File: src/rtl/pipe_adder.sv
// -----------------------------------------------------------------------------
// pipe_adder
//
// Pipelined WIDTH-bit adder. Each of the NSEG pipeline stages adds one SEG_W-bit
// segment of the operands (the last segment may be narrower) plus the carry
// from the previous stage. The operands travel down the pipeline with their
// results, and the lower sum segments travel with them, so the last stage holds
// the complete result.
// Latency is NSEG register stages. A valid/ready handshake on both sides
// sustains one operation per cycle and supports backpressure.
//
// Optional build macro: PIPE_ADDER_SUB_EN
//   When defined, an extra input `sub` selects a - b, computed as a + ~b + 1.
//   In that mode cin is ignored.
//
// Parameters:
//   WIDTH  operand/sum width in bits (>= 2)
//   SEG_W  bits added per pipeline stage (1..WIDTH)
//
// Ports:
//   clk        rising-edge clock
//   rst        synchronous active-high reset
//   in_valid   operand set present
//   in_ready   block accepts operands this cycle (= ~stall)
//   a, b       operands, bit 0 = LSB
//   cin        carry into bit 0
//   sub        (PIPE_ADDER_SUB_EN only) 1 = subtract b from a
//   out_valid  result present
//   out_ready  consumer accepts result this cycle
//   sum        a + b + cin modulo 2^WIDTH
//   cout       carry out of bit WIDTH-1
//   ovf        signed overflow
// -----------------------------------------------------------------------------
module pipe_adder #(
  parameter int WIDTH = 8,
  parameter int SEG_W = 4
) (
  input  logic             clk,
  input  logic             rst,
  input  logic             in_valid,
  output logic             in_ready,
  input  logic [WIDTH-1:0] a,
  input  logic [WIDTH-1:0] b,
  input  logic             cin,
`ifdef PIPE_ADDER_SUB_EN
  input  logic             sub,
`endif
  output logic             out_valid,
  input  logic             out_ready,
  output logic [WIDTH-1:0] sum,
  output logic             cout,
  output logic             ovf
);

  localparam int NSEG = (WIDTH + SEG_W - 1) / SEG_W;

  // Per-stage registers. b_reg holds the effective B operand, which is the
  // inverted B operand in subtract mode.
  logic             valid_reg [NSEG];
  logic [WIDTH-1:0] sum_reg   [NSEG];
  logic             carry_reg [NSEG];
  logic [WIDTH-1:0] a_reg     [NSEG];
  logic [WIDTH-1:0] b_reg     [NSEG];

  logic             valid_next [NSEG];
  logic [WIDTH-1:0] sum_next   [NSEG];
  logic             carry_next [NSEG];
  logic [WIDTH-1:0] a_next     [NSEG];
  logic [WIDTH-1:0] b_next     [NSEG];

  logic             stall;
  logic [WIDTH-1:0] b_eff;
  logic             c_eff;

  // The whole pipeline freezes while the output is valid and not taken.
  assign stall    = valid_reg[NSEG-1] & ~out_ready;
  assign in_ready = ~stall;

`ifdef PIPE_ADDER_SUB_EN
  // Subtraction is addition of the ones' complement with a forced carry-in.
  assign b_eff = sub ? ~b : b;
  assign c_eff = sub ? 1'b1 : cin;
`else
  assign b_eff = b;
  assign c_eff = cin;
`endif

  genvar gi;
  generate
    for (gi = 0; gi < NSEG; gi++) begin : g_stage
      localparam int LO = gi * SEG_W;
      // The last segment is narrower when WIDTH is not a multiple of SEG_W.
      localparam int SW = (LO + SEG_W > WIDTH) ? (WIDTH - LO) : SEG_W;

      logic             v_src;
      logic             c_src;
      logic [WIDTH-1:0] a_src;
      logic [WIDTH-1:0] b_src;
      logic [WIDTH-1:0] s_src;
      logic [SW:0]      seg_add;
      logic [WIDTH-1:0] merged;

      if (gi == 0) begin : g_head
        assign v_src = in_valid;
        assign c_src = c_eff;
        assign a_src = a;
        assign b_src = b_eff;
        assign s_src = '0;
      end else begin : g_body
        assign v_src = valid_reg[gi-1];
        assign c_src = carry_reg[gi-1];
        assign a_src = a_reg[gi-1];
        assign b_src = b_reg[gi-1];
        assign s_src = sum_reg[gi-1];
      end

      assign seg_add = {1'b0, a_src[LO +: SW]} + {1'b0, b_src[LO +: SW]}
                     + {{SW{1'b0}}, c_src};

      // Splice this stage's segment into the partial sum from the stages below.
      always_comb begin
        merged           = s_src;
        merged[LO +: SW] = seg_add[SW-1:0];
      end

      assign valid_next[gi] = v_src;
      assign sum_next[gi]   = merged;
      assign carry_next[gi] = seg_add[SW];
      assign a_next[gi]     = a_src;
      assign b_next[gi]     = b_src;
    end
  endgenerate

  // Data fields load only when a valid operation arrives. Bubbles therefore
  // leave the stage contents unchanged, and the outputs keep their last
  // result while out_valid is low.
  always_ff @(posedge clk) begin
    if (rst) begin
      for (int k = 0; k < NSEG; k++) begin
        valid_reg[k] <= 1'b0;
        sum_reg[k]   <= '0;
        carry_reg[k] <= 1'b0;
        a_reg[k]     <= '0;
        b_reg[k]     <= '0;
      end
    end else if (!stall) begin
      for (int k = 0; k < NSEG; k++) begin
        valid_reg[k] <= valid_next[k];
        if (valid_next[k]) begin
          sum_reg[k]   <= sum_next[k];
          carry_reg[k] <= carry_next[k];
          a_reg[k]     <= a_next[k];
          b_reg[k]     <= b_next[k];
        end
      end
    end
  end

  assign out_valid = valid_reg[NSEG-1];
  assign sum       = sum_reg[NSEG-1];
  assign cout      = carry_reg[NSEG-1];
  // Signed overflow: the operand signs agree but the sign of the sum differs.
  // The effective (possibly inverted) B operand supplies the B sign.
  assign ovf       = (a_reg[NSEG-1][WIDTH-1] == b_reg[NSEG-1][WIDTH-1]) &&
                     (sum_reg[NSEG-1][WIDTH-1] != a_reg[NSEG-1][WIDTH-1]);

endmodule
File: config.mk
export PLATFORM = ihp-sg13g2
export DESIGN_NAME = pipe_adder
export DESIGN_NICKNAME = d
export VERILOG_FILES = /design/src/rtl/pipe_adder.sv
export SDC_FILE = /design/constraint.sdc
export NUM_CORES = 1
export LEC_CHECK = 0
export ABC_AREA = 1
export BUFFER_PORTS_ARGS = -buffer_cell sg13g2_buf_2
export CAP_MARGIN = 20
export CORE_ASPECT_RATIO = 1.1
export CORE_MARGIN = 30
export CORE_UTILIZATION = 58
export CTS_CLUSTER_DIAMETER = 150
export DETAILED_ROUTE_END_ITERATION = 7
export PLACE_DENSITY_LB_ADDON = 0.08
export SLEW_MARGIN = 15
export SYNTH_ARGS = -nofsm -noshare
export SYNTH_HDL_FRONTEND = slang
export SYNTH_SLANG_ARGS = --single-unit
File: constraint.sdc
create_clock -name clk -period 1.6 [get_ports clk]
set_clock_uncertainty 0.05 [all_clocks]
set_input_delay 0.24 -clock clk [delete_from_list [all_inputs] [get_ports clk]]
set_output_delay 0.24 -clock clk [all_outputs]
set_load 0.01 [all_outputs]
==> out/qor.csv, run 1 <==
stage;metric;value;unit
run_status;status;finished clean;
logic_synthesis;mux cell area share after synthesis;0;%
floorplan;Die Area;15700;µm²
global_route;initial antenna violation count;0;
logic_synthesis;main combinational cell family by area after synthesis;simple AND/OR/NAND/NOR gates;
placement;DP Worst Slack;290;ps
power_and_ir_drop;Clock power frac;14.8;%
drt;wire per inst;18.4;µm
finish;register area;1270;µm²
power_and_ir_drop;share of total power in sequential cells;73.8;%
power_and_ir_drop;Gate power share;11.4;%
finish;# fillers;223;
sta;fin crit share;74.4;%
power_and_ir_drop;peak supply drop;11.6;mV
sta;post-route setup TNS;0;ps
sta;Max Transition Viols Final;0;
finish;most common cell after layout, fill and taps aside;nand2_1;
power_and_ir_drop;sw frac;17.8;%
logic_synthesis;Seq/Total Area, Yosys;51.4;%
logic_synthesis;XOR/XNOR Fraction of Synth Area;4.10;%
floorplan;Core Area;4210;µm²
setup_path;CP Launch Type;flip-flop;
global_route;largest net degree at the start of global routing;9;
drt;via count;1103;
global_route;GR Util All Layers;3.93;%
power_and_ir_drop;overall power;1.29;mW
finish;share of cells above drive strength 1;20.3;%
sta;max-fanout violation count;0;
placement;RePlAce Congestion;0.499;
min_path;HP Class;input port to flip-flop;
cts;Num CTS Buffers;5;
cts;TritonCTS clock tree;built;
power_and_ir_drop;Pint;1.06;mW
sta;Final min period;1190;ps
floorplan;starting density of the core;58.8;%
drt;drt via density;4.75;
global_route;vias in the first global route;1179;
drt;Antenna Nets Post-Route;0;
cts;Root Buffer;buf_2;
logic_synthesis;synth unique cells;20;
drt;Starting DRT DRC Count;51;
finish;antenna fix cells;0;
setup_path;CP arrival;1210;ps
drt;Metal2 wire length;2390;µm
drt;router iterations before antenna repair;4;
sta;highest clock rate;840;MHz
finish;area of the multi-input gates;967;µm²
cts;clk sinks;26;
power_and_ir_drop;Leak;88.2;nW
finish;Nets;253;
sta;final setup fails;0;
sta;Worst Tran Pin Value;224;ps
sta;RSZ-0062 raised after global routing;false;
global_route;Overflow after GRT;0;
placement;IO Port Bufs;32;
cts;Post-CTS Resized;0;
flow_run;Max Cap Viol;0;
cts;clock buffer depth;2;
floorplan;Tap Cells;0;
sta;Hold Slack;153;ps
logic_synthesis;compound-gate portion of the synthesized area;9.16;%
setup_path;crit-path max FO;7;
logic_synthesis;Mapped Cells;166;
finish;commonest cells after routing, fill and taps aside;nand2_1 (41), buf_2 (37), dfrbpq_1 (26), tiehi (26), o21ai_1 (24);
sta;worst setup margin;409;ps
floorplan;I/O pin count;33;
floorplan;die height;129;µm
finish;Largest register FFs;12;
cts;H-tree depth;2;
logic_synthesis;syn avg cell area;14.9;µm²
sta;Final Hold Fails;0;
power_and_ir_drop;Switch Pwr;0.229;mW
drt;DRT Wirelength;4270;µm
floorplan;Rows;18;
setup_path;CP endpoint kind;flip-flop;
drt;Metal3 WL;1830;µm
finish;area grow syn2layout;19.9;%
drt;routed wl Metal4;53;µm
logic_synthesis;synthesis-stage register bit count;26;
cts;worst skew pair latency;200;ps
setup_path;critical path required time;1620;ps
logic_synthesis;Syn Std Cell Area;2480;µm²
sta;worst rel slew slack;91.1;%
logic_synthesis;simple-gate share of the synthesized area;25.8;%
global_route;first-pass GRT wire length;6710;µm
finish;Layout Utilization;70.5;%
placement;detailed placement HPWL;3640;µm
power_and_ir_drop;Power Density;434;nW/µm²
floorplan;DIE WIDTH;122;µm
drt;DRC;0;
cts;CTS hold repair buffers;0;
setup_path;critical path class;flip-flop to flip-flop;
cts;clock slew at reported path FFs;70;ps
logic_synthesis;Ys Warns;1;
cts;setup bufs post-CTS;0;
worst max-delay path, cell delays in order, from the launching register on:
cell and delay, ps:
dfrbpq_1 200, nand2_2 60, inv_2 40, nor3_2 190
nor2_2 160, inv_4 60, buf_1 150, nand3_1 120
o21ai_1 50
power groups by stage:
stage                     registers [mW]  clock network (mW)  logic [mW]
after global routing               0.953               0.219       0.168
after detailed placement           0.970                   0       0.147
after floorplan                    0.968                   0       0.101
after global placement             0.968                   0       0.142
after CTS                          0.952               0.199       0.148
final                              0.952               0.191       0.147
cells in the mapped netlist:
master / n / share of area [%]
a21oi_1: 1 / 0.37
and2_1: 1 / 0.37
buf_8: 3 / 2.9
dfrbpq_1: 26 / 51
inv_1: 21 / 4.6
inv_2: 3 / 0.88
inv_4: 2 / 0.88
nand2_1: 41 / 12
nand2_2: 1 / 0.44
nand2b_1: 1 / 0.37
nand2b_2: 1 / 0.59
nand3_1: 22 / 8.1
nor2_1: 7 / 2.1
nor2_2: 2 / 0.88
nor2b_1: 1 / 0.37
nor3_2: 1 / 0.66
o21ai_1: 24 / 8.8
tiehi: 1 / 0.29
xnor2_1: 1 / 0.59
xor2_1: 6 / 3.5
path summary, 6_finish.rpt:
kind              startpoint              end  cells after the start  slack [ps]
max          valid_reg[0][1]    sum_reg[0][9]                      8         410
min                      rst  valid_reg[0][1]                      2         150
max reg2reg  valid_reg[0][1]    sum_reg[0][9]                      8         410
min reg2reg   sum_reg[0][14]   sum_reg[0][14]                      2         250
area by class of cell:
| type | instances | area share [%] |
|---|---|---|
| inverters | 26 | 5.31 |
| repair buffers | 37 | 11.0 |
| clock buffers | 5 | 1.53 |
| clock inverters | 2 | 0.367 |
| multi-input cells | 110 | 32.6 |
| tie cells | 26 | 6.35 |
| flip-flops and latches | 26 | 42.9 |
metrics by stage:
stage                     cell area, µm²  std cells
after floorplan                     2660        191
after global placement              2910        225
after detailed placement            2910        225
after CTS                           2970        232
after global routing                2970        232
final                               2970        232
metal layers:
metal | GRT usage, % | vias up | share of wire, %
Metal5 | 0 | - | 0
Metal4 | 0 | 0 | 1.2
Metal3 | 6.33 | 13 | 43
Metal2 | 9.76 | 441 | 56
Metal1 | - | 649 | -
cells by family after synthesis:
logic type,Yosys count
other cells,1
flops,26
simple gates,78
buf+inv,29
xor+xnor,7
compound gates,25
Power figures use the tool's default switching activity.
==> run 2, diff against run 1 <==
- CORE_UTILIZATION: 58 -> 54
- clock period: 1.6 -> 1.2 ns (I/O delays scaled with it)
==> run 2 against run 1 <==
Effect of this change: final cell count rose by 0.86%; register-to-register slack got worse by 280 ps; die area rose by 3.8%; clock power rose by 37%; hold slack got worse by 69 ps; setup slack got worse by 280 ps.
==> out/qor.csv, run 2 (synthesis gave the netlist of run 1 again) <==
stage;metric;value;unit
sta;fin crit share;89.5;%
drt;Metal2 wire length;2330;µm
drt;routed wl Metal4;8;µm
setup_path;critical path required time;1230;ps
finish;Layout Cell Area excl Fill;2990;µm²
floorplan;Die Area;16300;µm²
finish;antenna fix cells;0;
power_and_ir_drop;Power Density;578;nW/µm²
cts;Post-CTS Resized;0;
global_route;GR Util All Layers;3.79;%
floorplan;Rows;18;
drt;drt via density;4.69;
placement;dpl cells;227;
floorplan;DIE WIDTH;125;µm
cts;TritonCTS clock tree;built;
setup_path;worst-case reg-to-reg path depth;8;
sta;Final min period;1070;ps
drt;DRC;0;
drt;Metal3 WL;1940;µm
finish;area grow syn2layout;20.7;%
sta;Max Transition Viols Final;0;
cts;Root Buffer;buf_2;
setup_path;critical path class;flip-flop to flip-flop;
finish;commonest cells after routing, fill and taps aside;nand2_1 (41), buf_2 (40), dfrbpq_1 (26), tiehi (26), o21ai_1 (24);
finish;share of cells above drive strength 1;21.4;%
finish;Cell Count, Final, Fillers Out;234;
floorplan;starting density of the core;56.6;%
setup_path;R2R setup slack;130;ps
drt;router iterations before antenna repair;2;
cts;worst skew pair latency;210;ps
sta;max-fanout violation count;0;
drt;via count;1097;
drt;Antenna Nets Post-Route;0;
drt;DRT Wirelength;4290;µm
global_route;Overflow after GRT;0;
cts;setup bufs post-CTS;0;
placement;IO Port Bufs;32;
flow_run;Max Cap Viol;0;
floorplan;Tap Cells;0;
cts;clock slew at reported path FFs;70;ps
setup_path;crit-path max FO;8;
min_path;Hold Path Depth;3;
sta;final setup fails;0;
global_route;largest net degree at the start of global routing;9;
floorplan;I/O pin count;33;
power_and_ir_drop;Leak;95.3;nW
min_path;HP Class;input port to flip-flop;
global_route;vias in the first global route;1148;
sta;Worst Tran Pin Value;161;ps
drt;wire per inst;18.3;µm
cts;clock buffer depth;2;
cts;H-tree depth;2;
global_route;first-pass GRT wire length;6850;µm
floorplan;die height;131;µm
global_route;initial antenna violation count;0;
placement;RePlAce Congestion;0.506;
finish;Nets;255;
sta;Final Hold Fails;0;
setup_path;CP Launch Type;flip-flop;
placement;DP Area;2930;µm²
run_status;status;finished clean;
power_and_ir_drop;peak supply drop;6.89;mV
placement;detailed placement HPWL;3620;µm
setup_path;CP endpoint kind;flip-flop;
sta;worst rel slew slack;93.6;%
floorplan;Core Area;4380;µm²
cts;CTS hold repair buffers;0;
setup_path;CP arrival;1110;ps
finish;most common cell after layout, fill and taps aside;nand2_1;
cts;clk sinks;26;
drt;uppermost routed layer;Metal4;
cts;Num CTS Buffers;5;
drt;Starting DRT DRC Count;32;
finish;Largest register FFs;12;
sta;highest clock rate;931;MHz
sta;post-route setup TNS;0;ps
sta;RSZ-0062 raised after global routing;false;
[run 2: cell types whose count changed in the layout (fill, tap and decap cells not counted)]
| cell | change |
|---|---|
| buf_2 | +3 |
| buf_1 | -1 |
[run 2: worst max-delay path: stages (launching register included)]
cell,delay [ps]
dfrbpq_1,200
nand2_2,60
nand3_1,160
inv_2,100
nor2_2,90
inv_4,40
buf_2,110
nand3_1,100
o21ai_1,50
[run 2: worst paths after layout]
| check | startpoint | end |
|---|---|---|
| max | valid_reg[0][1] | a_reg[0][7] |
| min | a[4] | a_reg[0][4] |
| max reg2reg | valid_reg[0][1] | a_reg[0][7] |
| min reg2reg | sum_reg[0][13] | sum_reg[0][13] |
[run 2: cell type report]
cell class / instances / area (µm²)
sequential: 26 / 1270
tie: 26 / 189
multi-input combinational: 110 / 967
inverter: 26 / 158
timing repair buffer: 39 / 347
fill: 248 / 1390
clock buffer: 5 / 45.4
clock inverter: 2 / 10.9
[run 2: metal layers]
metal	vias to the layer above	track usage, %
Metal5	-	0
Metal4	0	0
Metal3	4	6.22
Metal2	439	9.28
Metal1	654	-
[run 2: where the power goes]
group	switching [mW]	internal (mW)	total, mW
clock	0.173	0.0888	0.262
combinational	0.115	0.0844	0.200
sequential	0.0249	1.24	1.27
total	0.313	1.42	1.73
[run 2: metrics by stage]
step           hold WS (ps)  worst slack (ps)  util, %  total power, mW
5_1_grt                58.2              2.47     68.3             1.80
4_1_cts                69.6               113     68.3             1.74
3_3_place_gp            226               100     67.0             1.48
2_1_floorplan           183               231        -             1.43
6_report               83.7               126     68.3             1.73
3_5_place_dp            231              29.4     67.0             1.49
==> run 3, diff against run 2 <==
- CORE_UTILIZATION: 54 -> 58
- PLACE_DENSITY_LB_ADDON: 0.08 -> 0.1
- clock period: 1.2 -> 1.35 ns (I/O delays scaled with it)
==> run 3 against run 2 <==
Effect of this change: critical path type unchanged; highest routed layer unchanged; clock power is 12% lower; register-to-register slack gained 80 ps; via count is 4.0% higher; first-iteration DRC count up 130%.
==> out/qor.csv, run 3 (synthesis gave the netlist of run 1 again) <==
stage;metric;value;unit
run_status;status;finished clean;
power_and_ir_drop;sw frac;18.0;%
global_route;Overflow after GRT;0;
finish;area grow syn2layout;20.2;%
cts;Num CTS Buffers;5;
setup_path;crit-path max FO;8;
drt;Antenna Nets Post-Route;0;
placement;dpl cells;226;
floorplan;starting density of the core;58.8;%
cts;worst skew pair latency;200;ps
placement;IO Port Bufs;32;
global_route;first-pass GRT wire length;6870;µm
global_route;initial antenna violation count;0;
floorplan;DIE WIDTH;122;µm
drt;Starting DRT DRC Count;73;
sta;highest clock rate;876;MHz
setup_path;most used cell, CP;nand3_1;
cts;Root Buffer;buf_2;
sta;final setup fails;0;
sta;Final min period;1140;ps
power_and_ir_drop;share of total power in sequential cells;73.6;%
setup_path;Worst Path Buf+Inv;3;
setup_path;CP max stage delay;200;ps
floorplan;Die Area;15700;µm²
finish;area of the multi-input gates;967;µm²
sta;Final Hold Fails;0;
finish;Nets;254;
floorplan;Core Area;4210;µm²
sta;post-route setup TNS;0;ps
sta;fin crit share;84.6;%
sta;Worst Tran Pin Value;191;ps
cts;clock buffer depth;2;
drt;DRC;0;
drt;router iterations before antenna repair;4;
drt;drt via density;4.90;
power_and_ir_drop;Pint;1.26;mW
cts;Post-CTS Resized;0;
drt;via count;1141;
sta;worst rel slew slack;92.4;%
power_and_ir_drop;Clock power frac;15.0;%
drt;wire per inst;19.0;µm
sta;max-fanout violation count;0;
finish;register area;1270;µm²
cts;setup bufs post-CTS;0;
floorplan;I/O pin count;33;
global_route;GR Util All Layers;4.09;%
power_and_ir_drop;Leak;85.9;nW
setup_path;critical path required time;1370;ps
setup_path;slowest CP cell;dfrbpq_1;
min_path;HP Class;input port to flip-flop;
placement;RePlAce Congestion;0.507;
cts;clk sinks;26;
floorplan;Tap Cells;0;
placement;detailed placement HPWL;3670;µm
finish;Cell Count, Final, Fillers Out;233;
cts;clock slew at reported path FFs;80;ps
power_and_ir_drop;Switch Pwr;0.276;mW
finish;Largest register FFs;12;
finish;most common cell after layout, fill and taps aside;nand2_1;
flow_run;Max Cap Viol;0;
sta;Max Transition Viols Final;0;
setup_path;Top Family by Delay on Critical Path;simple AND/OR/NAND/NOR gates;
floorplan;Rows;18;
cts;H-tree depth;2;
global_route;largest net degree at the start of global routing;9;
global_route;vias in the first global route;1195;
setup_path;CP endpoint kind;flip-flop;
finish;# fillers;234;
finish;antenna fix cells;0;
cts;TritonCTS clock tree;built;
sta;RSZ-0062 raised after global routing;false;
floorplan;die height;129;µm
setup_path;CP arrival;1170;ps
setup_path;critical path class;flip-flop to flip-flop;
power_and_ir_drop;Power Density;515;nW/µm²
drt;DRT Wirelength;4430;µm
power_and_ir_drop;peak supply drop;6.04;mV
finish;commonest cells after routing, fill and taps aside;nand2_1 (41), buf_2 (37), dfrbpq_1 (26), tiehi (26), o21ai_1 (24);
cts;CTS hold repair buffers;0;
setup_path;CP Launch Type;flip-flop;
setup_path;CP cell instances;nand2_2 -> nand3_1 -> inv_2 -> nor2_2 -> inv_4 -> buf_1 -> nand3_1 -> o21ai_1;
finish;share of cells above drive strength 1;20.2;%
power_and_ir_drop;Gate power share;11.4;%
==> run 3: worst register-to-register path, stage by stage, from the launching register on <==
cell	delay, ps
dfrbpq_1	200
nand2_2	60
nand3_1	150
inv_2	90
nor2_2	90
inv_4	40
buf_1	150
nand3_1	130
o21ai_1	60
==> run 3: final cells by class <==
type,count,area share (%)
inverter,26,5.30
timing repair buffer,38,11.2
clock buffer,5,1.52
multi-input combinational,110,32.5
clock inverter,2,0.366
tie,26,6.34
sequential,26,42.8
==> run 3: per-layer routing <==
metal	up-vias	global-route usage, %	routed length, µm
Metal2	474	10.0	2440
Metal1	648	-	-
Metal5	-	0	0
Metal3	19	6.71	1920
Metal4	0	0	71
==> run 3: metrics by stage <==
stage          hold WS (ps)  power [mW]  worst slack [ps]  instance area [µm²]  util [%]
6_report                114        1.53               209                 2980      70.7
5_1_grt                83.1        1.59              77.1                 2980      70.7
4_1_cts                 105        1.54               186                 2980      70.7
3_5_place_dp            232        1.32              84.2                 2920      69.3
3_3_place_gp            228        1.32               176                 2920      69.3
2_1_floorplan           205        1.27               364                 2660         -
==> run 3: final timing paths <==
| kind | start | to | cells after the start | slack, ps |
|---|---|---|---|---|
| worst min register to register | valid_reg[0][0] | valid_reg[0][0] | 2 | 250 |
| worst min-delay path | b[7] | b_reg[0][7] | 3 | 110 |
| worst max-delay path | valid_reg[0][1] | b_reg[0][4] | 8 | 210 |
| worst max register to register | valid_reg[0][1] | b_reg[0][4] | 8 | 210 |
==> run 3: power by group through the flow <==
stage,Combinational (mW),Sequential (mW),Clock [mW]
2_1_floorplan,0.120,1.15,0
3_3_place_gp,0.168,1.15,0
3_5_place_dp,0.175,1.15,0
4_1_cts,0.176,1.13,0.239
5_1_grt,0.198,1.13,0.266
6_report,0.175,1.13,0.230
